<file path="src/rtl/dmem_arb_pkg.sv">
// Shared types and constants for the data-memory port arbiter.
// ADDR_LIMIT_DEFAULT and addr_bad() only matter when DMEM_ARB_ADDR_CHECK_EN is defined.
package dmem_arb_pkg;

   localparam int DATA_W             = 32;
   localparam int ADDR_W             = 32;
   localparam int MAX_WAIT_DEFAULT   = 4;
   localparam int ADDR_LIMIT_DEFAULT = 256;

   typedef enum logic [1:0] {
      ST_PIPE    = 2'd0,
      ST_DBG     = 2'd1,
      ST_RECOVER = 2'd2
   } arb_state_e;

   // An access is illegal when it is beyond the implemented memory or not word aligned.
   function automatic logic addr_bad(input logic [ADDR_W-1:0] addr, input int unsigned limit);
      return (addr >= ADDR_W'(limit)) || (addr[1:0] != 2'b00);
   endfunction

endpackage

</file>
<file path="src/rtl/dmem_port_arbiter_if.sv">
// Bundles the pipeline, debug and memory-side signals of the arbiter.
// addr_err exists only when DMEM_ARB_ADDR_CHECK_EN is defined.
interface dmem_port_arbiter_if;
   import dmem_arb_pkg::*;

   logic              p_rd;
   logic              p_wr;
   logic [ADDR_W-1:0] p_addr;
   logic [DATA_W-1:0] p_wdata;
   logic [DATA_W-1:0] p_rdata;
   logic              p_stall;

   logic              d_valid;
   logic              d_we;
   logic [ADDR_W-1:0] d_addr;
   logic [DATA_W-1:0] d_wdata;
   logic              d_ready;
   logic              d_rvalid;
   logic [DATA_W-1:0] d_rdata;

   logic              mem_rd;
   logic              mem_wr;
   logic [ADDR_W-1:0] mem_addr;
   logic [DATA_W-1:0] mem_wdata;
   logic [DATA_W-1:0] mem_rdata;
`ifdef DMEM_ARB_ADDR_CHECK_EN
   logic              addr_err;
`endif

   // The arbiter itself sits on the slave side of this bundle.
   modport slave (
      input  p_rd, p_wr, p_addr, p_wdata,
      input  d_valid, d_we, d_addr, d_wdata,
      input  mem_rdata,
      output p_rdata, p_stall,
      output d_ready, d_rvalid, d_rdata,
      output mem_rd, mem_wr, mem_addr, mem_wdata
`ifdef DMEM_ARB_ADDR_CHECK_EN
      , output addr_err
`endif
   );

   modport master (
      output p_rd, p_wr, p_addr, p_wdata,
      output d_valid, d_we, d_addr, d_wdata,
      output mem_rdata,
      input  p_rdata, p_stall,
      input  d_ready, d_rvalid, d_rdata,
      input  mem_rd, mem_wr, mem_addr, mem_wdata
`ifdef DMEM_ARB_ADDR_CHECK_EN
      , input addr_err
`endif
   );

endinterface

</file>
<file path="src/rtl/dmem_port_arbiter_wait_counter.sv">
// Starvation counter for the debug port: counts cycles D is blocked by P and flags
// the blocked cycle that should trigger a forced grant on the following cycle.
module arb_wait_counter #(
   parameter int MAX_WAIT = 4
) (
   input  logic clk,
   input  logic rst_n,
   input  logic clr,
   input  logic inc,
   output logic hit
);

   localparam int CNT_W = $clog2(MAX_WAIT + 1);

   logic [CNT_W-1:0] wait_cnt;

   always_ff @(posedge clk or negedge rst_n) begin
      if (!rst_n) begin
         wait_cnt <= '0;
      end else if (clr) begin
         wait_cnt <= '0;
      end else if (inc && (wait_cnt != CNT_W'(MAX_WAIT))) begin
         wait_cnt <= wait_cnt + CNT_W'(1);
      end
   end

   // Fires on the blocked cycle whose increment brings the count to MAX_WAIT-1,
   // so D is force-granted on its MAX_WAIT-th cycle of waiting.
   assign hit = inc && ((32'(wait_cnt) + 32'd1) >= 32'(MAX_WAIT - 1));

endmodule

</file>
<file path="src/rtl/dmem_port_arbiter.sv">
// Arbitrates the single-port data memory between the pipeline (priority) and the debug port.
// Define DMEM_ARB_ADDR_CHECK_EN to suppress out-of-range/misaligned accesses and pulse addr_err.
module dmem_port_arbiter
   import dmem_arb_pkg::*;
#(
   parameter int MAX_WAIT = MAX_WAIT_DEFAULT
`ifdef DMEM_ARB_ADDR_CHECK_EN
   , parameter int ADDR_LIMIT = ADDR_LIMIT_DEFAULT
`endif
) (
   input logic                clk,
   input logic                rst_n,
   dmem_port_arbiter_if.slave bus
);

   arb_state_e        state;
   arb_state_e        state_nxt;
   logic              p_req;
   logic              grant_p;
   logic              grant_d;
   logic              d_ready;
   logic              d_hs;
   logic              d_rd_hs;
   logic              cnt_inc;
   logic              cnt_clr;
   logic              cnt_hit;
   logic              issue_rd;
   logic              issue_wr;
   logic              issue_bad;
   logic [ADDR_W-1:0] issue_addr;
   logic [DATA_W-1:0] issue_wdata;
   logic [DATA_W-1:0] p_rdata;
   logic              d_rvalid_q;
   logic [DATA_W-1:0] d_rdata_q;

   assign p_req   = bus.p_rd | bus.p_wr;
   assign d_hs    = bus.d_valid & d_ready;
   assign d_rd_hs = d_hs & ~bus.d_we;

   // D only accumulates wait time while it is actually being pushed aside in normal mode.
   assign cnt_inc = (state == ST_PIPE) & bus.d_valid & p_req;
   assign cnt_clr = ~bus.d_valid | d_hs | (state == ST_DBG);

   arb_wait_counter #(
      .MAX_WAIT(MAX_WAIT)
   ) u_wait_cnt (
      .clk  (clk),
      .rst_n(rst_n),
      .clr  (cnt_clr),
      .inc  (cnt_inc),
      .hit  (cnt_hit)
   );

   always_ff @(posedge clk or negedge rst_n) begin
      if (!rst_n) begin
         state <= ST_PIPE;
      end else begin
         state <= state_nxt;
      end
   end

   // A forced debug grant is always followed by one recover cycle before normal priority resumes.
   always_comb begin
      state_nxt = state;
      case (state)
         ST_PIPE:    if (cnt_hit) state_nxt = ST_DBG;
         ST_DBG:     state_nxt = ST_RECOVER;
         ST_RECOVER: state_nxt = ST_PIPE;
         default:    state_nxt = ST_PIPE;
      endcase
   end

   always_comb begin
      grant_p = 1'b0;
      grant_d = 1'b0;
      d_ready = 1'b0;
      case (state)
         ST_PIPE: begin
            grant_p = p_req;
            grant_d = ~p_req & bus.d_valid;
            d_ready = ~p_req & bus.d_valid;
         end
         ST_DBG: begin
            grant_d = 1'b1;
            d_ready = 1'b1;
         end
         ST_RECOVER: begin
            grant_p = p_req;
         end
         default: begin
            grant_p = 1'b0;
         end
      endcase
   end

   // Only a granted port with a live request reaches the memory; everything else reads as zero.
   always_comb begin
      issue_rd    = 1'b0;
      issue_wr    = 1'b0;
      issue_addr  = '0;
      issue_wdata = '0;
      p_rdata     = '0;
      if (grant_p) begin
         issue_wr    = bus.p_wr;
         issue_rd    = bus.p_rd & ~bus.p_wr;
         issue_addr  = bus.p_addr;
         issue_wdata = bus.p_wdata;
         if (bus.p_rd) begin
            p_rdata = bus.mem_rdata;
         end
      end else if (grant_d && bus.d_valid) begin
         issue_wr    = bus.d_we;
         issue_rd    = ~bus.d_we;
         issue_addr  = bus.d_addr;
         issue_wdata = bus.d_wdata;
      end
   end

`ifdef DMEM_ARB_ADDR_CHECK_EN
   logic addr_err_q;

   assign issue_bad = (grant_p | (grant_d & bus.d_valid)) & addr_bad(issue_addr, ADDR_LIMIT);

   always_ff @(posedge clk or negedge rst_n) begin
      if (!rst_n) begin
         addr_err_q <= 1'b0;
      end else begin
         addr_err_q <= issue_bad;
      end
   end

   assign bus.addr_err = addr_err_q;
`else
   assign issue_bad = 1'b0;
`endif

   // Debug read data is captured at the handshake edge and presented for exactly one cycle.
   always_ff @(posedge clk or negedge rst_n) begin
      if (!rst_n) begin
         d_rvalid_q <= 1'b0;
         d_rdata_q  <= '0;
      end else begin
         d_rvalid_q <= d_rd_hs;
         if (d_rd_hs) begin
            d_rdata_q <= issue_bad ? '0 : bus.mem_rdata;
         end
      end
   end

   assign bus.mem_rd    = issue_rd & ~issue_bad;
   assign bus.mem_wr    = issue_wr & ~issue_bad;
   assign bus.mem_addr  = issue_addr;
   assign bus.mem_wdata = issue_wdata;
   assign bus.p_rdata   = p_rdata;
   assign bus.p_stall   = p_req & ~grant_p;
   assign bus.d_ready   = d_ready;
   assign bus.d_rvalid  = d_rvalid_q;
   assign bus.d_rdata   = d_rdata_q;

endmodule

</file>
<file path="src/flat_wrapper.sv">
// flat-port wrapper written by rule: the top's interface ports become plain ports
module dmem_port_arbiter_flat import dmem_arb_pkg::*;
#(
   parameter int MAX_WAIT = MAX_WAIT_DEFAULT

)
  (clk, rst_n, bus_p_rd, bus_p_wr, bus_p_addr, bus_p_wdata, bus_d_valid, bus_d_we, bus_d_addr, bus_d_wdata, bus_mem_rdata, bus_p_rdata, bus_p_stall, bus_d_ready, bus_d_rvalid, bus_d_rdata, bus_mem_rd, bus_mem_wr, bus_mem_addr, bus_mem_wdata);
  dmem_port_arbiter_if bus_i ();
  input logic clk;
  input logic rst_n;
  input wire logic [$bits(bus_i.p_rd)-1:0] bus_p_rd;
  input wire logic [$bits(bus_i.p_wr)-1:0] bus_p_wr;
  input wire logic [$bits(bus_i.p_addr)-1:0] bus_p_addr;
  input wire logic [$bits(bus_i.p_wdata)-1:0] bus_p_wdata;
  input wire logic [$bits(bus_i.d_valid)-1:0] bus_d_valid;
  input wire logic [$bits(bus_i.d_we)-1:0] bus_d_we;
  input wire logic [$bits(bus_i.d_addr)-1:0] bus_d_addr;
  input wire logic [$bits(bus_i.d_wdata)-1:0] bus_d_wdata;
  input wire logic [$bits(bus_i.mem_rdata)-1:0] bus_mem_rdata;
  output wire logic [$bits(bus_i.p_rdata)-1:0] bus_p_rdata;
  output wire logic [$bits(bus_i.p_stall)-1:0] bus_p_stall;
  output wire logic [$bits(bus_i.d_ready)-1:0] bus_d_ready;
  output wire logic [$bits(bus_i.d_rvalid)-1:0] bus_d_rvalid;
  output wire logic [$bits(bus_i.d_rdata)-1:0] bus_d_rdata;
  output wire logic [$bits(bus_i.mem_rd)-1:0] bus_mem_rd;
  output wire logic [$bits(bus_i.mem_wr)-1:0] bus_mem_wr;
  output wire logic [$bits(bus_i.mem_addr)-1:0] bus_mem_addr;
  output wire logic [$bits(bus_i.mem_wdata)-1:0] bus_mem_wdata;
  assign bus_i.p_rd = bus_p_rd;
  assign bus_i.p_wr = bus_p_wr;
  assign bus_i.p_addr = bus_p_addr;
  assign bus_i.p_wdata = bus_p_wdata;
  assign bus_i.d_valid = bus_d_valid;
  assign bus_i.d_we = bus_d_we;
  assign bus_i.d_addr = bus_d_addr;
  assign bus_i.d_wdata = bus_d_wdata;
  assign bus_i.mem_rdata = bus_mem_rdata;
  assign bus_p_rdata = bus_i.p_rdata;
  assign bus_p_stall = bus_i.p_stall;
  assign bus_d_ready = bus_i.d_ready;
  assign bus_d_rvalid = bus_i.d_rvalid;
  assign bus_d_rdata = bus_i.d_rdata;
  assign bus_mem_rd = bus_i.mem_rd;
  assign bus_mem_wr = bus_i.mem_wr;
  assign bus_mem_addr = bus_i.mem_addr;
  assign bus_mem_wdata = bus_i.mem_wdata;
  dmem_port_arbiter #(.MAX_WAIT(MAX_WAIT)) u_core (.clk(clk), .rst_n(rst_n), .bus(bus_i));
endmodule
</file>
<file path="config.mk">
export PLATFORM = ihp-sg13g2
export DESIGN_NAME = dmem_port_arbiter_flat
export DESIGN_NICKNAME = d
export VERILOG_FILES = /design/src/rtl/dmem_arb_pkg.sv /design/src/rtl/dmem_port_arbiter_if.sv /design/src/rtl/dmem_port_arbiter_wait_counter.sv /design/src/rtl/dmem_port_arbiter.sv /design/src/flat_wrapper.sv
export SDC_FILE = /design/constraint.sdc
export NUM_CORES = 1
export LEC_CHECK = 0
export BUFFER_PORTS_ARGS = -buffer_cell sg13g2_buf_2
export CAP_MARGIN = 20
export CORE_UTILIZATION = 41
export CTS_CLUSTER_DIAMETER = 100
export CTS_CLUSTER_SIZE = 7
export DETAILED_ROUTE_END_ITERATION = 6
export HOLD_SLACK_MARGIN = 0.1
export MAX_ROUTING_LAYER = Metal4
export PLACE_DENSITY = 0.87
export SETUP_SLACK_MARGIN = 0.1
export SLEW_MARGIN = 10
export SYNTH_ARGS = -nofsm -noshare
export SYNTH_HDL_FRONTEND = slang
export SYNTH_HIERARCHICAL = 1
export SYNTH_SLANG_ARGS = --single-unit
</file>
<file path="constraint.sdc">
create_clock -name clk -period 1.5 [get_ports clk]
set_input_delay 0.15 -clock clk [delete_from_list [all_inputs] [get_ports clk]]
set_output_delay 0.15 -clock clk [all_outputs]
set_load 0.03 [all_outputs]
</file>
<file path="ihp-sg13g2_excerpts/config.mk">
# From ihp-sg13g2/config.mk (excerpt)
# The design's config.mk overrides what is set with ?=.
export DONT_USE_CELLS += \
sg13g2_lgcp_1 \
sg13g2_sighold \
sg13g2_slgcp_1 \
sg13g2_dfrbp_2
export MIN_ROUTING_LAYER    ?= Metal2
export MAX_ROUTING_LAYER    ?= Metal5
</file>
<file path="ihp-sg13g2_excerpts/tech.lef">
# From ihp-sg13g2/lef/sg13g2_tech.lef (excerpt)
LAYER Metal2
  TYPE ROUTING ;
  DIRECTION VERTICAL ;
  PITCH 0.48 ;
  WIDTH 0.20 ;
END Metal2
LAYER Metal3
  TYPE ROUTING ;
  DIRECTION HORIZONTAL ;
  PITCH 0.42 ;
  WIDTH 0.20 ;
END Metal3
LAYER Metal4
  TYPE ROUTING ;
  DIRECTION VERTICAL ;
  PITCH 0.48 ;
  WIDTH 0.20 ;
END Metal4
LAYER Metal5
  TYPE ROUTING ;
  DIRECTION HORIZONTAL ;
  PITCH 0.42 ;
  WIDTH 0.20 ;
END Metal5
# From ihp-sg13g2/lef/sg13g2_stdcell.lef (excerpt)
SITE CoreSite
  CLASS CORE ;
  SIZE 0.48 BY 3.78 ;
END CoreSite
</file>
<file path="ihp-sg13g2_excerpts/setRC.tcl">
# From ihp-sg13g2/setRC.tcl (excerpt)
# kohm/um and pF/um, for estimates until the routed wires are extracted.
set_layer_rc -layer Metal2 -resistance 2.53519E-03 -capacitance 1.69121E-04
set_layer_rc -layer Metal3 -resistance 1.54329E-03 -capacitance 1.82832E-04
set_layer_rc -layer Metal4 -resistance 6.31424E-04 -capacitance 1.66454E-04
set_layer_rc -layer Metal5 -resistance 6.84051E-04 -capacitance 8.57431E-05
set_wire_rc -signal -resistance 2.07259E-03 -capacitance 1.73072E-04
set_wire_rc -clock -resistance 2.48603E-03 -capacitance 1.44812E-04
</file>
<file path="ihp-sg13g2_excerpts/cells.lib">
/* Parts of the Liberty data used for synthesis and timing (excerpt, values as in the source).
   Cells: for some kinds of gate, the type with the most total area after synthesis of run 1. It
   also covers part of the worst setup path after layout of run 1. Delay tables are given for some
   arcs of that path. The other tables are samples, cut to their first index points. Other cells,
   attributes and tables are omitted. */
/* ihp-sg13g2/lib/sg13g2_stdcell_typ_1p20V_25C.lib */
library (sg13g2_stdcell_typ_1p20V_25C) {
  delay_model : table_lookup;
  capacitive_load_unit (1,pf);
  leakage_power_unit : "1pW";
  time_unit : "1ns";
  voltage_unit : "1V";
  nom_temperature : 25;
  nom_voltage : 1.2;
  operating_conditions (sg13g2_stdcell_typ_1p20V_25C) {
    process : 1;
    temperature : 25;
    voltage : 1.2;
  }
  power_lut_template (POWER_7x7ds1) {
    variable_1 : input_transition_time;
    variable_2 : total_output_net_capacitance;
  }
  lu_table_template (TIMING_DELAY_7x7ds1) {
    variable_1 : input_net_transition;
    variable_2 : total_output_net_capacitance;
  }
  power_lut_template (passive_POWER_7x1ds1) {
    variable_1 : input_transition_time;
  }
  cell (sg13g2_a21o_1) {
    area : 12.7008;
    cell_leakage_power : 158.296;
    pin (X) {
      direction : "output";
      function : "((A1*A2)+B1)";
    }
    pin (A1) {
      direction : "input";
      capacitance : 0.00271758;
    }
    pin (A2) {
      direction : "input";
      capacitance : 0.00280734;
    }
    pin (B1) {
      direction : "input";
      capacitance : 0.00263163;
    }
  }
  cell (sg13g2_and2_1) {
    area : 9.072;
    cell_leakage_power : 137.61;
    pin (X) {
      direction : "output";
      function : "(A*B)";
      internal_power () {
        related_pin : "B";
        rise_power (POWER_7x7ds1) {
          index_1 ("0.0186, 0.0966");
          index_2 ("0.001, 0.0234");
          values ( \
            "0.00794628, 0.00835555", \
            "0.00769558, 0.00806195" \
          );
        }
      }
    }
    pin (A) {
      direction : "input";
      capacitance : 0.00254256;
    }
    pin (B) {
      direction : "input";
      capacitance : 0.00253612;
    }
  }
  cell (sg13g2_buf_8) {
    area : 23.5872;
    pin (X) {
      direction : "output";
      function : "A";
      timing () {
        related_pin : "A";
        timing_sense : positive_unate;
        timing_type : combinational;
        cell_rise (TIMING_DELAY_7x7ds1) {
          index_1 ("0.0186, 0.0966, 0.174, 0.3294, 0.6408, 1.263, 2.5074");
          index_2 ("0.001, 0.1872, 0.312, 0.5184, 0.864, 1.44, 2.4");
          values ( \
            "0.0558704, 0.128711, 0.172578, 0.244419, 0.365035, 0.565099, 0.898737", \
            "0.0936785, 0.167695, 0.211413, 0.283443, 0.403843, 0.604508, 0.938082", \
            "0.118276, 0.194256, 0.23788, 0.309986, 0.430223, 0.630608, 0.964049", \
            "0.153844, 0.234287, 0.277558, 0.348997, 0.468887, 0.668695, 1.00243", \
            "0.202884, 0.292883, 0.335451, 0.406911, 0.526009, 0.725633, 1.05896", \
            "0.269509, 0.377137, 0.419155, 0.489546, 0.608051, 0.806617, 1.13888", \
            "0.359444, 0.487487, 0.536873, 0.606497, 0.725066, 0.923544, 1.25452" \
          );
        }
      }
    }
    pin (A) {
      direction : "input";
      capacitance : 0.00856578;
    }
  }
  cell (sg13g2_dfrbpq_1) {
    area : 48.9888;
    cell_leakage_power : 510.516;
    pin (Q) {
      direction : "output";
      function : "IQ";
    }
    pin (CLK) {
      direction : "input";
      capacitance : 0.00276968;
      internal_power () {
        rise_power (passive_POWER_7x1ds1) {
          index_1 ("0.0186, 0.0966, 0.174");
          values ( \
            "0.0110468, 0.0106605, 0.0106869" \
          );
        }
      }
    }
    pin (D) {
      direction : "input";
      capacitance : 0.00141962;
    }
    pin (RESET_B) {
      direction : "input";
      capacitance : 0.00508666;
    }
    ff (IQ,IQN) {
      clear : "RESET_B'";
      clocked_on : "CLK";
      next_state : "D";
    }
  }
  cell (sg13g2_mux2_1) {
    area : 18.144;
    cell_leakage_power : 246.339;
    pin (X) {
      direction : "output";
      function : "(!S*A0)+(S*A1)";
    }
    pin (A0) {
      direction : "input";
      capacitance : 0.00278055;
    }
    pin (A1) {
      direction : "input";
      capacitance : 0.00288461;
    }
    pin (S) {
      direction : "input";
      capacitance : 0.00505031;
    }
  }
  cell (sg13g2_nand2b_1) {
    area : 9.072;
    pin (Y) {
      direction : "output";
      function : "!(!A_N*B)";
      timing () {
        related_pin : "A_N";
        timing_sense : positive_unate;
        timing_type : combinational;
        cell_fall (TIMING_DELAY_7x7ds1) {
          index_1 ("0.0186, 0.0966, 0.174, 0.3294, 0.6408, 1.263, 2.5074");
          index_2 ("0.001, 0.0234, 0.039, 0.0648, 0.108, 0.18, 0.3");
          values ( \
            "0.0626503, 0.158686, 0.222765, 0.32854, 0.505194, 0.799829, 1.29049", \
            "0.0948581, 0.191487, 0.25572, 0.361616, 0.538731, 0.83314, 1.32399", \
            "0.11484, 0.211766, 0.276001, 0.381948, 0.558875, 0.853438, 1.34449", \
            "0.142651, 0.240671, 0.305152, 0.411212, 0.588038, 0.882696, 1.37386", \
            "0.179495, 0.280579, 0.34457, 0.450354, 0.627321, 0.922105, 1.41301", \
            "0.224471, 0.333789, 0.397423, 0.502937, 0.67897, 0.973889, 1.46451", \
            "0.27708, 0.403655, 0.467955, 0.573956, 0.750569, 1.04411, 1.53455" \
          );
        }
      }
    }
    pin (A_N) {
      direction : "input";
      capacitance : 0.00224218;
    }
    pin (B) {
      direction : "input";
      capacitance : 0.00302537;
    }
  }
  cell (sg13g2_nor2b_2) {
    area : 12.7008;
    pin (Y) {
      direction : "output";
      function : "!(A+!B_N)";
      timing () {
        related_pin : "B_N";
        timing_sense : positive_unate;
        timing_type : combinational;
        cell_rise (TIMING_DELAY_7x7ds1) {
          index_1 ("0.0186, 0.0966, 0.174, 0.3294, 0.6408, 1.263, 2.5074");
          index_2 ("0.001, 0.0468, 0.078, 0.1296, 0.216, 0.36, 0.6");
          values ( \
            "0.0785573, 0.213982, 0.30378, 0.452294, 0.700361, 1.11411, 1.80351", \
            "0.116584, 0.252127, 0.34221, 0.490906, 0.739416, 1.15316, 1.84362", \
            "0.14183, 0.278166, 0.368214, 0.51686, 0.765546, 1.17908, 1.86885", \
            "0.178896, 0.316831, 0.406917, 0.555457, 0.803968, 1.21797, 1.90772", \
            "0.230183, 0.372619, 0.462722, 0.611102, 0.859727, 1.27363, 1.96328", \
            "0.299348, 0.451771, 0.541562, 0.690273, 0.938432, 1.35275, 2.04218", \
            "0.39223, 0.563752, 0.653312, 0.801278, 1.05065, 1.46385, 2.15312" \
          );
        }
      }
    }
    pin (A) {
      direction : "input";
      capacitance : 0.00567165;
    }
    pin (B_N) {
      direction : "input";
      capacitance : 0.00268047;
    }
  }
}
</file>
Word-level counts from Yosys, hierarchy flattened:

Cells that the tools add are included.

* register bits: 38
* input bits: 166
* word-level logic and storage cells: 48

* add/sub/neg operators: 2
* order comparisons: 1
* equal/unequal tests: 4
* multiplexer cells: 16
* bitwise logic cells: 15
* reduce and logical (&&, ||, !) cells: 6

Operators by type and width (count)
* $mux W32: 6
* $and A1 B1 Y1: 7
* $mux W3: 2
* $mux W1: 5
* $not A1 Y1: 5
* $add A3 B1 Y4 const B: 1
* $ge A4 B2 Y1 const B: 1
* $pmux W2 S2: 1
* $add A3 B1 Y3 const B: 1
* $logic_and A1 B1 Y1: 3
* $ne A3 B3 Y1 const B: 1
* $or A1 B1 Y1: 3
* $eq A2 B1 Y1 const B: 1
* $eq A2 B2 Y1 const B: 1
* $logic_not A2 Y1: 1
* $mux W2: 1
* $ne A2 B1 Y1 const B: 1
* $pmux W1 S2: 1
* $reduce_bool A2 Y1: 1
* $reduce_or A2 Y1: 1

Logic depth before layout (Yosys ltp):

Gate-level depths: netlist of run 1.

* word-level depth: 8
* depth in mapped cells: 6
* depth with buffers taken out: 6

Hierarchy:

The synthesis of run 1 kept the hierarchy.

Modules (own cells, without submodules)
* dmem_port_arbiter: instances 1, cells each 269, area each 4405.4 um^2, sequential area each 1714.6 um^2
* arb_wait_counter: instances 1, cells each 15, area each 261.3 um^2, sequential area each 147.0 um^2

Worst setup path after synthesis of run 1:

Ideal clock, no wire load.

* path type: register to output
* from: reg u_core.state[1]
* to: out bus_mem_rd
* data arrival time: 803 ps
* data required time: 1350 ps
* slack: 547 ps
* cell stages (with the launch flop): 7
* buffers on the path: 2
* path through: dfrbpq_1 -> nand2b_1 -> a21oi_2 -> nor2b_2 -> buf_8 -> buf_8 -> nand2b_1

* word-level cells in the longest chain between the ends: 5

RTL lines
* from (decl): line dmem_port_arbiter.sv:16 `arb_state_e state;`
* from (signal assigned): line dmem_port_arbiter.sv:58 `state <= state_nxt;`
* $eq A2 B1 Y1 or $logic_not A2 Y1 (tied branches): line dmem_port_arbiter.sv:77 `case (state)`
* $pmux W1 S2: line dmem_port_arbiter.sv:77
* $logic_and A1 B1 Y1: line dmem_port_arbiter.sv:111 `end else if (grant_d && bus.d_valid) begin`
* $mux W1: line dmem_port_arbiter.sv:111
* $mux W1 (*): line dmem_port_arbiter.sv:103 `if (grant_p) begin`
* to (decl): line flat_wrapper.sv:25 `output wire logic [$bits(bus_i.mem_rd)-1:0] bus_mem_rd;`

Every way passes the cells marked *; elsewhere a longest branch is shown, timed or not.

Worst setup path in the final report of run 1:

* from: reg u_core.state[1]
* to: reg u_core.d_rdata_q[27], in the netlist u_core/bus.d_rdata[27]

* word-level cells in the longest chain between the ends: 4

RTL lines
* $eq A2 B1 Y1 or $logic_not A2 Y1 (tied branches): line dmem_port_arbiter.sv:77
* $pmux W1 S2 (*): line dmem_port_arbiter.sv:77
* $and A1 B1 Y1 (*): line dmem_port_arbiter.sv:37 `assign d_hs = bus.d_valid & d_ready;`
* $and A1 B1 Y1 (*): line dmem_port_arbiter.sv:38 `assign d_rd_hs = d_hs & ~bus.d_we;`
* to (signal assigned): line dmem_port_arbiter.sv:145 `d_rdata_q <= issue_bad ? '0 : bus.mem_rdata;`
* to (decl): line dmem_port_arbiter.sv:34 `logic [DATA_W-1:0] d_rdata_q;`

Marked as above.
A chain may end at the register's enable or synchronous reset.

Cells and area after synthesis of run 1, for the excerpt's cell types:

Instances and area
* dfrbpq_1: count 38, total area 1861.6 um^2
* and2_1: count 96, total area 870.9 um^2
* a21o_1: count 65, total area 825.6 um^2
* mux2_1: count 32, total area 580.6 um^2
* buf_8: count 4, total area 94.3 um^2
* nand2b_1: count 5, total area 45.4 um^2
* nor2b_2: count 1, total area 12.7 um^2
* other types (14): count 43, total area 375.6 um^2
* all cells: count 284, total area 4666.6 um^2

Cell delays on the worst setup path of the routed design of run 1:

Loads are pin plus wire capacitance. Wire resistance can move a delay away from a plain table lookup.

* path type: register to register
* launch clock arrival: 0.2087 ns

Arc by arc
* dfrbpq_2: arc CLK->Q, edges rise->fall, wire delay to the input 0.0000 ns, input transition 0.0382 ns, load 0.0199 pF, arc delay 0.2018 ns, arrival at the output 0.4105 ns
* nand2b_1: arc A_N->Y, edges fall->fall, wire delay to the input 0.0003 ns, input transition 0.0431 ns, load 0.0092 pF, arc delay 0.1080 ns, arrival at the output 0.5188 ns
* a21oi_2: arc B1->Y, edges fall->rise, wire delay to the input 0.0001 ns, input transition 0.0659 ns, load 0.0096 pF, arc delay 0.0825 ns, arrival at the output 0.6014 ns
* buf_8: arc A->X, edges rise->rise, wire delay to the input 0.0001 ns, input transition 0.0702 ns, load 0.0404 pF, arc delay 0.0960 ns, arrival at the output 0.6975 ns
* buf_2: arc A->X, edges rise->rise, wire delay to the input 0.0003 ns, input transition 0.0343 ns, load 0.0079 pF, arc delay 0.0742 ns, arrival at the output 0.7720 ns
* nor2b_2: arc B_N->Y, edges rise->rise, wire delay to the input 0.0000 ns, input transition 0.0281 ns, load 0.0314 pF, arc delay 0.1726 ns, arrival at the output 0.9447 ns
* buf_1: arc A->X, edges rise->rise, wire delay to the input 0.0005 ns, input transition 0.1434 ns, load 0.0493 pF, arc delay 0.2344 ns, arrival at the output 1.1796 ns
* mux2_1: arc S->X, edges rise->fall, wire delay to the input 0.0006 ns, input transition 0.2056 ns, load 0.0100 pF, arc delay 0.2258 ns, arrival at the output 1.4059 ns

* data arrival time: 1.4061 ns
* data required time: 1.5885 ns
* slack: 0.1824 ns

==> results of run 1 <==
[per-stage QoR]
step	cells	hold slack [ns]	power, W	setup slack, ns
2_1_floorplan	284	0.2470	0.002390	0.5468
3_3_place_gp	596	0.2824	0.002911	0.1939
3_5_place_dp	598	0.2869	0.002946	0.1380
4_1_cts	611	0.1295	0.003401	0.09390
5_1_grt	617	0.1164	0.003541	0.09370
6_report	617	0.1357	0.003412	0.1824
[layout make-up]
type / instances / area share, %
repair buffers: 344 / 41.12
flip-flops and latches: 38 / 24.02
clock buffers: 9 / 1.682
clock inverters: 2 / 0.1402
multi-input cells: 221 / 32.80
inverters: 3 / 0.2336
[layer usage]
metal   vias to the layer above  share of wire, %  GRT usage [%]
Metal3                      117                50          20.03
Metal2                     1459                46          27.85
Metal1                     1644                 -              -
Metal5                        -                 0              -
Metal4                        0               3.9              0
[worst max path at each step]
stage                                start                                 end  slack (ns)
6_report       u_core/state[1]$_DFFE_PN0P_  u_core/bus.d_rdata[27]$_DFFE_PN0P_        0.18
5_1_grt        u_core/state[1]$_DFFE_PN0P_                          bus_mem_rd        0.09
4_1_cts        u_core/state[0]$_DFFE_PN0P_                   bus_mem_wdata[26]        0.09
3_5_place_dp                      bus_p_wr                   bus_mem_wdata[26]        0.14
3_3_place_gp                      bus_p_rd                   bus_mem_wdata[25]        0.19
2_1_floorplan  u_core/state[1]$_DFFE_PN0P_                          bus_mem_rd        0.55
[cells in the final DEF (no fill, tap or decap), types with 2 or more instances in the layout]
master and count:
buf_2 306, and2_1 96, a21o_1 65, dfrbpq_1 36
mux2_1 32, buf_1 26, buf_4 15, buf_8 6
nor2_1 6, nand2b_1 5, inv_1 4, a21oi_1 2
nor2b_2 2, o21ai_1 2, nor3_1 2, dfrbpq_2 2
xor2_1 2
[worst reg2reg max path: cells and delay by family (launching register included)]
family,cells,stage delay [ns]
compound gates,1,0.08
buf+inv,3,0.40
flops,1,0.20
mux,1,0.23
simple gates,2,0.28
[state kept, by name, summed over array words and instances, names as in the netlist]
register,count
u_core/bus.d_rvalid,1
u_core/u_wait_cnt/wait_cnt,3
u_core/bus.d_rdata,32
u_core/state,2
[kinds of logic after synthesis]
| logic type | Yosys count |
|---|---|
| AOI/OAI and AO/OA | 70 |
| muxes | 32 |
| DFF | 38 |
| buffers and inverters | 25 |
| and+or+nand+nor | 117 |
| xor gates and xnor gates | 2 |
[timing repair]
action                     CTS  global route
gates resized for setup     14            23
cloned                       0             0
pin swaps                    1             3
setup buffers                2             6
setup endpoints to repair   63            91
[power by group through the flow]
stage	Combinational [W]	Sequential, W	Clock [W]
after floorplan	0.000492	0.00190	0
after global placement	0.00121	0.00170	0
after detailed placement	0.00123	0.00172	0
after CTS	0.00125	0.00170	0.000450
after global routing	0.00134	0.00172	0.000490
final	0.00126	0.00170	0.000444
==> impl_metrics.prom, run 1 <==
# TYPE chip_impl_metric gauge
chip_impl_info{name="status",value="finished clean"} 1
chip_impl_metric{name="grt_start_max_net_pins",unit=""} 9
chip_impl_metric{name="netlist-cell-type-count",unit=""} 21
chip_impl_metric{name="period_minus_slack",unit="ns"} 1.318
chip_impl_info{name="grt_setup_unrepaired",value="false"} 1
chip_impl_metric{name="postRouteAntennaNets",unit=""} 0
chip_impl_info{name="worst_path_dominant_cell_family",value="buffers and inverters"} 1
chip_impl_metric{name="final_min_period_over_clock_period",unit="%"} 87.84
chip_impl_metric{name="cts.path.max_buffers",unit=""} 2
chip_impl_metric{name="yosys_warnings",unit=""} 5
chip_impl_metric{name="syn-num-nets",unit=""} 450
chip_impl_info{name="setup.worst_path.start_class",value="flip-flop"} 1
chip_impl_metric{name="routed_wl",unit="um"} 18310
chip_impl_metric{name="leakage",unit="nW"} 259.8
chip_impl_metric{name="path_buf_inv",unit=""} 3
chip_impl_metric{name="dpl_cell_area",unit="mm2"} 0.007399
chip_impl_metric{name="muxShareOfSynthArea",unit="%"} 12.44
chip_impl_info{name="top_cells_by_area_synth",value="dfrbpq_1 (40%), and2_1 (19%), a21o_1 (18%)"} 1
chip_impl_metric{name="final-setup-viol-count",unit=""} 0
chip_impl_metric{name="maxSlewHeadroom",unit="%"} 88.44
chip_impl_metric{name="cts_hold_repair.buffers",unit=""} 0
chip_impl_metric{name="area.growth.synth_to_final",unit="%"} 66.41
chip_impl_metric{name="route.metal4.wl",unit="um"} 709
chip_impl_metric{name="worst_ep_arrival_time",unit="ns"} 1.41
chip_impl_metric{name="cts-htree-levels",unit=""} 3
chip_impl_metric{name="register_share_of_total_power",unit="%"} 49.9
chip_impl_metric{name="detailed_place_hpwl",unit="um"} 16210
chip_impl_metric{name="detailedRoute.firstIterationViolations",unit=""} 206
chip_impl_metric{name="route.detailed.wl_per_inst",unit="um"} 29.67
chip_impl_metric{name="compound_gate_portion_of_the_synthesized_area",unit="%"} 18.78
chip_impl_metric{name="power.net_switching",unit="W"} 0.0009970
chip_impl_info{name="cts_tree",value="built"} 1
chip_impl_metric{name="grt_first_pass_wirelength",unit="um"} 25480
chip_impl_metric{name="placeable_core_region",unit="mm2"} 0.01083
chip_impl_info{name="crit-reg2reg-capture",value="u_core/bus.d_rdata[27]$_DFFE_PN0P_"} 1
chip_impl_metric{name="util_after_layout",unit="%"} 71.73
chip_impl_info{name="min_delay_worst_endpoint",value="u_core/bus.d_rdata[29]$_DFFE_PN0P_"} 1
chip_impl_metric{name="route.layer.metal2.wl",unit="um"} 8489
chip_impl_metric{name="vias_in_the_first_global_route",unit=""} 3244
chip_impl_metric{name="critical_path.max_stage_delay",unit="ns"} 0.23
chip_impl_info{name="worst-setup-path-type",value="reg -> reg"} 1
chip_impl_info{name="synth-main-ff-cell",value="dfrbpq_1"} 1
chip_impl_metric{name="detailroute.wirelength.metal3",unit="um"} 9108
chip_impl_metric{name="grt_overflow",unit=""} 0
chip_impl_metric{name="rr_worst_depth",unit=""} 7
chip_impl_metric{name="path_depth",unit=""} 7
chip_impl_info{name="synthTopCellsByCount",value="and2_1 (96), a21o_1 (65), dfrbpq_1 (38)"} 1
chip_impl_metric{name="drt-pass1-iter-count",unit=""} 4
chip_impl_metric{name="finalHoldViolations",unit=""} 0
chip_impl_metric{name="synth_sequential_area_ratio",unit="%"} 39.89
chip_impl_metric{name="hold_depth",unit=""} 2
chip_impl_metric{name="fin_tns_setup",unit="ns"} 0
chip_impl_metric{name="max_slew.worst_pin.slew",unit="ns"} 0.2900
chip_impl_metric{name="well_tap_count",unit=""} 0
chip_impl_metric{name="power.switching_fraction",unit="%"} 29.22
chip_impl_info{name="r2r-start",value="u_core/state[1]$_DFFE_PN0P_"} 1
chip_impl_metric{name="gate_count_after_technology_mapping",unit=""} 284
chip_impl_metric{name="grt_usage",unit="%"} 16.34
chip_impl_metric{name="area.sequential",unit="mm2"} 0.001865
chip_impl_metric{name="die_area",unit="mm2"} 0.02007
chip_impl_metric{name="routed-via-count",unit=""} 3220
chip_impl_metric{name="worst-endpoint-required",unit="ns"} 1.59
chip_impl_metric{name="grt_antenna_before_repair",unit=""} 0
chip_impl_metric{name="clk-insertion-delay-late",unit="ns"} 0.21
chip_impl_metric{name="max_clock_freq",unit="MHz"} 759.0
chip_impl_info{name="synth_comb_area_leader",value="simple AND/OR/NAND/NOR gates"} 1
chip_impl_metric{name="stdcell_area",unit="mm2"} 0.007766
chip_impl_info{name="min-delay-path-class",value="in -> reg"} 1
chip_impl_metric{name="multi_input_comb_area",unit="mm2"} 0.002547
chip_impl_info{name="synthMostInstantiatedCell",value="and2_1"} 1
chip_impl_metric{name="floorplan.initialDensity",unit="%"} 43.10
chip_impl_metric{name="synthesis.area_per_instance",unit="um2"} 16.43
chip_impl_metric{name="final-max-slew-violation-count",unit=""} 0
chip_impl_info{name="kind_of_end_point_of_the_critical_path",value="flip-flop"} 1
chip_impl_metric{name="die_width",unit="um"} 141.7
chip_impl_info{name="cpMaxStageDelayCell",value="buf_1"} 1
chip_impl_metric{name="placement_rows",unit=""} 27
chip_impl_metric{name="drt_drc_violations_left",unit=""} 0
chip_impl_metric{name="path_clk_slew",unit="ns"} 0.04
chip_impl_metric{name="ir_drop",unit="mV"} 5.947
chip_impl_metric{name="vias_per_cell",unit=""} 5.219
chip_impl_metric{name="portbufs",unit=""} 298
chip_impl_metric{name="powerDensity",unit="mW/mm2"} 439.4
chip_impl_metric{name="filler_cell_count",unit=""} 513
chip_impl_metric{name="fanout_violations",unit=""} 0
chip_impl_metric{name="num_antenna_cells",unit=""} 0
chip_impl_metric{name="synth_top_area_share",unit="%"} 39.89
chip_impl_metric{name="nNetsFinal",unit=""} 783
chip_impl_metric{name="synth_xor_xnor_area_share",unit="%"} 0.6221
chip_impl_info{name="path_cells",value="nand2b_1 > a21oi_2 > buf_8 > buf_2 > nor2b_2 > buf_1 > mux2_1"} 1
chip_impl_metric{name="power.internal",unit="W"} 0.002415
chip_impl_metric{name="power_frac_comb",unit="%"} 37.1
chip_impl_metric{name="clock_power_share",unit="%"} 13.0
chip_impl_metric{name="fraction_of_final_layout_cells_with_drive_strength_greater_than_1",unit="%"} 54.13
chip_impl_metric{name="vertical_die_dimension",unit="um"} 141.7
chip_impl_metric{name="design.portCount",unit=""} 299
chip_impl_metric{name="synthSimpleGateAreaFrac",unit="%"} 22.59
chip_impl_info{name="synth.largest_area_cell",value="dfrbpq_1"} 1
chip_impl_metric{name="worstPathMaxFanout",unit=""} 7
chip_impl_metric{name="max_cap_viol_count",unit=""} 0
chip_impl_metric{name="synth_area",unit="mm2"} 0.004667
chip_impl_metric{name="place.gp.congestion",unit=""} 0.9066
chip_impl_metric{name="finClkSkew",unit="ns"} 0.004448
chip_impl_metric{name="numCtsBuffers",unit=""} 9
chip_impl_info{name="clockRootBuffer",value="buf_4"} 1
chip_impl_info{name="min_from",value="bus_mem_rdata[29]"} 1
chip_impl_metric{name="ys_seq_elements",unit=""} 38
chip_impl_metric{name="reg2reg_slack",unit="ns"} 0.18
chip_impl_metric{name="cts_num_sinks",unit=""} 38
Note: power is estimated with default switching activity, not from simulation.
==> run 2, diff against run 1 <==
--- a/config.mk
+++ b/config.mk
@@ -7,6 +7,7 @@
 export LEC_CHECK = 0
 export BUFFER_PORTS_ARGS = -buffer_cell sg13g2_buf_2
 export CAP_MARGIN = 20
+export CORE_ASPECT_RATIO = 1.1
 export CORE_UTILIZATION = 41
 export CTS_CLUSTER_DIAMETER = 100
 export CTS_CLUSTER_SIZE = 7
==> run 2 against run 1 <==
  * Setup slack lost 0.014 ns
  * Global-route usage shrank 0.41 points
  * Hold slack lost 0.0040 ns
  * Cell count shrank 0.65%
  * Clock-buffer cell count is the same
  * Sequential share of layout area grew 0.20 points
  * Highest routed layer unchanged
  * Combinational power is essentially flat
  * Die area is essentially flat
  * Non-clock buffer count shrank 4
==> impl_metrics.prom, run 2 (synthesis results as in run 1) <==
# TYPE chip_impl_metric gauge
chip_impl_metric{name="power_frac_comb",unit="%"} 36.8
chip_impl_metric{name="final-setup-viol-count",unit=""} 0
chip_impl_metric{name="grt_antenna_before_repair",unit=""} 0
chip_impl_metric{name="finalHoldViolations",unit=""} 0
chip_impl_metric{name="design.portCount",unit=""} 299
chip_impl_info{name="cpMaxStageDelayCell",value="mux2_1"} 1
chip_impl_metric{name="well_tap_count",unit=""} 0
chip_impl_metric{name="final_min_period_over_clock_period",unit="%"} 88.77
chip_impl_info{name="worst-setup-path-type",value="reg -> reg"} 1
chip_impl_metric{name="path_buf_inv",unit=""} 3
chip_impl_metric{name="critical_path.max_stage_delay",unit="ns"} 0.22
chip_impl_metric{name="area.growth.synth_to_final",unit="%"} 65.01
chip_impl_metric{name="num_antenna_cells",unit=""} 0
chip_impl_metric{name="placement_rows",unit=""} 29
chip_impl_info{name="setup.worst_path.start_class",value="flip-flop"} 1
chip_impl_metric{name="finClkSkew",unit="ns"} 0.002389
chip_impl_info{name="layout.cells.most_common",value="buf_2"} 1
chip_impl_metric{name="grt_first_pass_wirelength",unit="um"} 24970
chip_impl_metric{name="vias_in_the_first_global_route",unit=""} 3281
chip_impl_metric{name="period_minus_slack",unit="ns"} 1.332
chip_impl_metric{name="register_share_of_total_power",unit="%"} 50.1
chip_impl_metric{name="maxSlewHeadroom",unit="%"} 88.73
chip_impl_metric{name="util_after_layout",unit="%"} 69.36
chip_impl_metric{name="power.internal",unit="W"} 0.002406
chip_impl_metric{name="route.layer.metal2.wl",unit="um"} 8054
chip_impl_metric{name="grt_start_max_net_pins",unit=""} 9
chip_impl_metric{name="clock_power_share",unit="%"} 13.1
chip_impl_metric{name="leakage",unit="nW"} 282.4
chip_impl_info{name="worst_path_dominant_cell_family",value="buffers and inverters"} 1
chip_impl_info{name="cts_tree",value="built"} 1
chip_impl_metric{name="portbufs",unit=""} 298
chip_impl_metric{name="grt_overflow",unit=""} 0
chip_impl_metric{name="place.gp.congestion",unit=""} 0.8801
chip_impl_metric{name="routed_wl",unit="um"} 18020
chip_impl_metric{name="fraction_of_final_layout_cells_with_drive_strength_greater_than_1",unit="%"} 54.16
chip_impl_metric{name="fin_tns_setup",unit="ns"} 0
chip_impl_metric{name="max_clock_freq",unit="MHz"} 751.0
chip_impl_metric{name="worst-endpoint-required",unit="ns"} 1.60
chip_impl_metric{name="postRouteAntennaNets",unit=""} 0
chip_impl_metric{name="detailroute.wirelength.metal3",unit="um"} 9413
chip_impl_metric{name="powerDensity",unit="mW/mm2"} 440.8
chip_impl_info{name="clockRootBuffer",value="buf_4"} 1
chip_impl_metric{name="placeable_core_region",unit="mm2"} 0.01110
chip_impl_metric{name="drt-pass1-iter-count",unit=""} 4
chip_impl_info{name="grt_setup_unrepaired",value="false"} 1
chip_impl_metric{name="drt_drc_violations_left",unit=""} 0
chip_impl_metric{name="nNetsFinal",unit=""} 779
chip_impl_info{name="highest_count_cells_in_the_layout_ignoring_fill_and_taps",value="buf_2 (310), and2_1 (96), a21o_1 (65), dfrbpq_1 (36), mux2_1 (32)"} 1
chip_impl_info{name="status",value="finished clean"} 1
chip_impl_metric{name="power.switching_fraction",unit="%"} 29.10
chip_impl_metric{name="numCtsBuffers",unit=""} 9
chip_impl_metric{name="worst_ep_arrival_time",unit="ns"} 1.43
chip_impl_metric{name="routed-via-count",unit=""} 3125
chip_impl_metric{name="fanout_violations",unit=""} 0
chip_impl_metric{name="vias_per_cell",unit=""} 5.098
chip_impl_metric{name="floorplan.initialDensity",unit="%"} 42.03
chip_impl_info{name="path_cells",value="nand2b_1 > a21oi_2 > buf_8 > nor2b_2 > buf_8 > buf_1 > mux2_1"} 1
chip_impl_metric{name="final-max-slew-violation-count",unit=""} 0
chip_impl_metric{name="path_clk_slew",unit="ns"} 0.04
chip_impl_metric{name="clk-insertion-delay-late",unit="ns"} 0.22
chip_impl_metric{name="largest_register_ff_count",unit=""} 32
chip_impl_metric{name="worstPathMaxFanout",unit=""} 8
chip_impl_info{name="kind_of_end_point_of_the_critical_path",value="flip-flop"} 1
chip_impl_metric{name="ir_drop",unit="mV"} 6.423
chip_impl_metric{name="die_area",unit="mm2"} 0.02008
chip_impl_metric{name="max_cap_viol_count",unit=""} 0
chip_impl_metric{name="cts_num_sinks",unit=""} 38
chip_impl_info{name="min-delay-path-class",value="in -> async"} 1
chip_impl_metric{name="power.net_switching",unit="W"} 0.0009877
chip_impl_metric{name="grt_usage",unit="%"} 15.93
chip_impl_metric{name="vertical_die_dimension",unit="um"} 146.9
chip_impl_metric{name="detailedRoute.firstIterationViolations",unit=""} 201
chip_impl_metric{name="route.metal4.wl",unit="um"} 547
chip_impl_metric{name="max_slew.worst_pin.slew",unit="ns"} 0.2826
chip_impl_info{name="path_common_cell",value="buf_8"} 1
chip_impl_metric{name="detailed_place_hpwl",unit="um"} 15810
chip_impl_metric{name="cts.path.max_buffers",unit=""} 2
chip_impl_metric{name="die_width",unit="um"} 136.7
chip_impl_metric{name="cts-htree-levels",unit=""} 3
chip_impl_metric{name="route.detailed.wl_per_inst",unit="um"} 29.39
[run 2: worst reg2reg max path, stage by stage (launching register included)]
cell and delay [ns]:
dfrbpq_2 0.20, nand2b_1 0.11, a21oi_2 0.08, buf_8 0.10, nor2b_2 0.18, buf_8 0.12, buf_1 0.21, mux2_1 0.22
[run 2: timing repair]
| item | 4_1_cts | 5_1_grt |
|---|---|---|
| endpoints found under the setup margin | 56 | 47 |
| pin swaps | 0 | 2 |
| hold buffers | 0 | 0 |
| resized for setup | 8 | 11 |
| setup buffers | 2 | 4 |
[run 2: through the flow]
| step | instance area [um2] | total power, W | setup WS (ns) | hold slack [ns] | std cells |
|---|---|---|---|---|---|
| 4_1_cts | 7597 | 0.003391 | 0.1154 | 0.1208 | 609 |
| 5_1_grt | 7700 | 0.003528 | 0.1018 | 0.1088 | 613 |
| 6_report | 7700 | 0.003394 | 0.1685 | 0.1318 | 613 |
| 3_5_place_dp | 7425 | 0.002941 | 0.08517 | 0.2986 | 596 |
| 3_3_place_gp | 7417 | 0.002915 | 0.1929 | 0.2818 | 595 |
| 2_1_floorplan | 4667 | 0.002390 | 0.5468 | 0.2470 | 284 |
[run 2: path summary, 6_finish.rpt]
kind	startpoint	endpoint	slack, ns	depth (start not counted)
worst max register to register	u_core/state[1]$_DFFE_PN0P_	u_core/bus.d_rdata[20]$_DFFE_PN0P_	0.17	7
min in group clk	bus_mem_rdata[29]	u_core/bus.d_rdata[29]$_DFFE_PN0P_	0.13	2
worst min register to register	u_core/state[1]$_DFFE_PN0P_	u_core/state[1]$_DFFE_PN0P_	0.28	1
max in group asynchronous	rst_n	u_core/bus.d_rdata[5]$_DFFE_PN0P_	0.94	3
worst max-delay path	u_core/state[1]$_DFFE_PN0P_	u_core/bus.d_rdata[20]$_DFFE_PN0P_	0.17	7
worst min-delay path	rst_n	u_core/bus.d_rdata[15]$_DFFE_PN0P_	0.13	1
[run 2: layout make-up]
class / count / area [um2]
multi-input cells: 221 / 2544
flip-flops and latches: 38 / 1865
fillers: 531 / 3402
inverters: 3 / 16.33
repair buffers: 340 / 3133
clock buffers: 9 / 130.6
clock inverters: 2 / 10.89
[run 2: power by group through the flow]
stage / registers (W) / logic (W) / clock network, W
after floorplan: 0.00190 / 0.000492 / 0
after global routing: 0.00172 / 0.00132 / 0.000494
after global placement: 0.00170 / 0.00121 / 0
after detailed placement: 0.00171 / 0.00123 / 0
after CTS: 0.00170 / 0.00124 / 0.000453
final: 0.00170 / 0.00125 / 0.000446
[run 2: routing by layer]
layer   up-vias  part of all wire, %  GRT usage, %
Metal1     1636                    -             -
Metal2     1408                   45         26.06
Metal3       81                   52         20.58
Metal4        0                  3.0             0
Metal5        -                    0             -
==> run 3, diff against run 2 <==
--- a/config.mk
+++ b/config.mk
@@ -7,8 +7,10 @@
 export LEC_CHECK = 0
 export BUFFER_PORTS_ARGS = -buffer_cell sg13g2_buf_2
 export CAP_MARGIN = 20
+export CELL_PAD_IN_SITES_DETAIL_PLACEMENT = 1
+export CELL_PAD_IN_SITES_GLOBAL_PLACEMENT = 1
 export CORE_ASPECT_RATIO = 1.1
-export CORE_UTILIZATION = 41
+export CORE_UTILIZATION = 28
 export CTS_CLUSTER_DIAMETER = 100
 export CTS_CLUSTER_SIZE = 7
 export DETAILED_ROUTE_END_ITERATION = 6
==> run 3 against run 2 <==
  * Clock power is essentially flat
  * Critical path type is now reg -> out
  * Utilization shrank 21 points
  * Register-to-register slack gained 0.04 ns
  * Critical path depth is the same
  * First-iteration DRC count shrank 42%
  * Clock skew grew 0.0022 ns
  * Hold slack lost 0.0014 ns
  * Sequential power is essentially flat
  * Largest cell class unchanged
==> impl_metrics.prom, run 3 (synthesis results as in run 1) <==
# TYPE chip_impl_metric gauge
chip_impl_metric{name="placeable_core_region",unit="mm2"} 0.01619
chip_impl_metric{name="routed-via-count",unit=""} 3135
chip_impl_metric{name="cts_num_sinks",unit=""} 38
chip_impl_metric{name="cts-htree-levels",unit=""} 3
chip_impl_info{name="crit_path_end",value="bus_mem_addr[16]"} 1
chip_impl_metric{name="die_area",unit="mm2"} 0.02694
chip_impl_info{name="min-delay-path-class",value="in -> reg"} 1
chip_impl_metric{name="routed_wl",unit="um"} 19650
chip_impl_metric{name="numCtsBuffers",unit=""} 9
chip_impl_info{name="worstSetupStartpoint",value="u_core/state[1]$_DFFE_PN0P_"} 1
chip_impl_metric{name="die_width",unit="um"} 158.1
chip_impl_metric{name="finClkSkew",unit="ns"} 0.004609
chip_impl_metric{name="largest_register_ff_count",unit=""} 32
chip_impl_info{name="setup.worst_path.start_class",value="flip-flop"} 1
chip_impl_metric{name="detailed_place_hpwl",unit="um"} 17410
chip_impl_metric{name="vias_per_cell",unit=""} 5.056
chip_impl_metric{name="max_clock_freq",unit="MHz"} 746.0
chip_impl_metric{name="worst-endpoint-required",unit="ns"} 1.35
chip_impl_info{name="highest_count_cells_in_the_layout_ignoring_fill_and_taps",value="buf_2 (306), and2_1 (96), a21o_1 (65), dfrbpq_1 (36), mux2_1 (32)"} 1
chip_impl_metric{name="final-max-slew-violation-count",unit=""} 0
chip_impl_metric{name="route.detailed.wl_per_inst",unit="um"} 31.69
chip_impl_metric{name="leakage",unit="nW"} 513.7
chip_impl_info{name="kind_of_end_point_of_the_critical_path",value="primary output"} 1
chip_impl_info{name="status",value="finished clean"} 1
chip_impl_metric{name="worst_ep_arrival_time",unit="ns"} 1.19
chip_impl_metric{name="grt_overflow",unit=""} 0
chip_impl_info{name="layout.cells.most_common",value="buf_2"} 1
chip_impl_metric{name="filler_free_cell_count_of_the_finished_design",unit=""} 620
chip_impl_metric{name="drt_drc_violations_left",unit=""} 0
chip_impl_metric{name="pre_cts_ws",unit="ns"} 0.09529
chip_impl_metric{name="grt_antenna_before_repair",unit=""} 0
chip_impl_metric{name="placement_rows",unit=""} 35
chip_impl_info{name="clockRootBuffer",value="buf_4"} 1
chip_impl_metric{name="maxSlewHeadroom",unit="%"} 87.29
chip_impl_metric{name="stdcell_area",unit="mm2"} 0.007789
chip_impl_metric{name="dpl.cell_count",unit=""} 600
chip_impl_metric{name="grt_start_max_net_pins",unit=""} 9
chip_impl_metric{name="vias_in_the_first_global_route",unit=""} 3514
chip_impl_metric{name="max_cap_viol_count",unit=""} 0
chip_impl_metric{name="timing.final.ws_setup",unit="ns"} 0.1596
chip_impl_metric{name="final_min_period_over_clock_period",unit="%"} 89.36
chip_impl_metric{name="num_antenna_cells",unit=""} 0
chip_impl_metric{name="worstPathMaxFanout",unit=""} 8
chip_impl_metric{name="path_clk_slew",unit="ns"} 0.04
chip_impl_info{name="r2r-start",value="u_core/state[1]$_DFFE_PN0P_"} 1
chip_impl_metric{name="powerDensity",unit="mW/mm2"} 438.5
chip_impl_metric{name="grt_first_pass_wirelength",unit="um"} 27560
chip_impl_metric{name="finalHoldViolations",unit=""} 0
chip_impl_metric{name="dpl_cell_area",unit="mm2"} 0.007443
chip_impl_metric{name="clk-insertion-delay-late",unit="ns"} 0.22
chip_impl_metric{name="area.growth.synth_to_final",unit="%"} 66.91
chip_impl_metric{name="vertical_die_dimension",unit="um"} 170.4
chip_impl_metric{name="detailedRoute.firstIterationViolations",unit=""} 117
chip_impl_metric{name="fraction_of_final_layout_cells_with_drive_strength_greater_than_1",unit="%"} 54.52
chip_impl_metric{name="ir_drop",unit="mV"} 7.174
chip_impl_metric{name="fanout_violations",unit=""} 0
chip_impl_info{name="crit-reg2reg-capture",value="u_core/bus.d_rdata[12]$_DFFE_PN0P_"} 1
chip_impl_info{name="cts_tree",value="built"} 1
chip_impl_metric{name="max_slew.worst_pin.slew",unit="ns"} 0.3186
chip_impl_metric{name="design.portCount",unit=""} 299
chip_impl_metric{name="fin_tns_setup",unit="ns"} 0
chip_impl_metric{name="cts.path.max_buffers",unit=""} 2
chip_impl_metric{name="portbufs",unit=""} 298
chip_impl_metric{name="well_tap_count",unit=""} 0
chip_impl_metric{name="grt_usage",unit="%"} 12.76
chip_impl_metric{name="place.gp.congestion",unit=""} 0.8338
chip_impl_metric{name="final-setup-viol-count",unit=""} 0
chip_impl_metric{name="reg2reg_slack",unit="ns"} 0.21
chip_impl_metric{name="period_minus_slack",unit="ns"} 1.340
chip_impl_info{name="grt_setup_unrepaired",value="true"} 1
chip_impl_metric{name="nNetsFinal",unit=""} 786
chip_impl_metric{name="rr_worst_depth",unit=""} 7
chip_impl_info{name="worst-setup-path-type",value="reg -> out"} 1
chip_impl_metric{name="postRouteAntennaNets",unit=""} 0
chip_impl_metric{name="util_after_layout",unit="%"} 48.10
chip_impl_metric{name="drt-pass1-iter-count",unit=""} 6
chip_impl_metric{name="floorplan.initialDensity",unit="%"} 28.82
## run 3: cell types whose count changed in the layout (fill, tap and decap cells not counted)
cell	before	now
buf_4	12	22
buf_2	310	306
buf_1	22	25
buf_8	5	3
inv_1	5	4
inv_2	0	1
nor2b_1	2	1
nor2b_2	1	2
## run 3: metal layers
layer / vias to the layer above / wire (um) / track usage [%]
Metal3: 28 / 9608 / 16.17
Metal2: 1457 / 9897 / 21.24
Metal1: 1650 / - / -
Metal5: - / 0 / -
Metal4: 0 / 139 / 0
## run 3: final cells by class
type | count | area [um2]
clock inverter | 2 | 10.89
fill | 1230 | 8404
multi-input combinational | 221 | 2547
timing repair buffer | 347 | 3217
sequential | 38 | 1865
inverter | 3 | 18.14
clock buffer | 9 | 130.6
## run 3: worst max-delay path, cell delays in order (launching register included)
cell and delay, ns:
dfrbpq_2 0.20, nand2b_1 0.11, a21oi_2 0.12, buf_8 0.11, buf_8 0.08, buf_4 0.11, a21o_1 0.12, buf_2 0.12
## run 3: stage by stage
stage / total power (W) / hold slack [ns]
4_1_cts: 0.003418 / 0.1222
6_report: 0.003415 / 0.1304
3_3_place_gp: 0.002924 / 0.2844
2_1_floorplan: 0.002390 / 0.2470
5_1_grt: 0.003559 / 0.1021
3_5_place_dp: 0.002960 / 0.2887
## run 3: timing repair
action / in CTS / in global routing
hold buffers: 0 / 0
setup buffers: 1 / 8
resized for setup: 10 / 22
endpoints found under the setup margin: 50 / 79
pin swaps: 1 / 2
## run 3: report_power, final
part | switching [W] | total [W] | internal, W
sequential | 0.0000694 | 0.00170 | 0.00163
clock | 0.000224 | 0.000448 | 0.000224
combinational | 0.000708 | 0.00126 | 0.000557
## run 3: worst min path at each step
stage                                      startpoint                                  to  slack (ns)  cells after the start
after floorplan                                 rst_n   u_core/bus.d_rdata[0]$_DFFE_PN0P_        0.25                      0
after global placement    u_core/state[1]$_DFFE_PN0P_         u_core/state[1]$_DFFE_PN0P_        0.28                      1
after detailed placement  u_core/state[1]$_DFFE_PN0P_         u_core/state[1]$_DFFE_PN0P_        0.29                      1
after CTS                           bus_mem_rdata[22]  u_core/bus.d_rdata[22]$_DFFE_PN0P_        0.12                      2
after global routing                bus_mem_rdata[26]  u_core/bus.d_rdata[26]$_DFFE_PN0P_        0.10                      2
final                               bus_mem_rdata[18]  u_core/bus.d_rdata[18]$_DFFE_PN0P_        0.13                      2
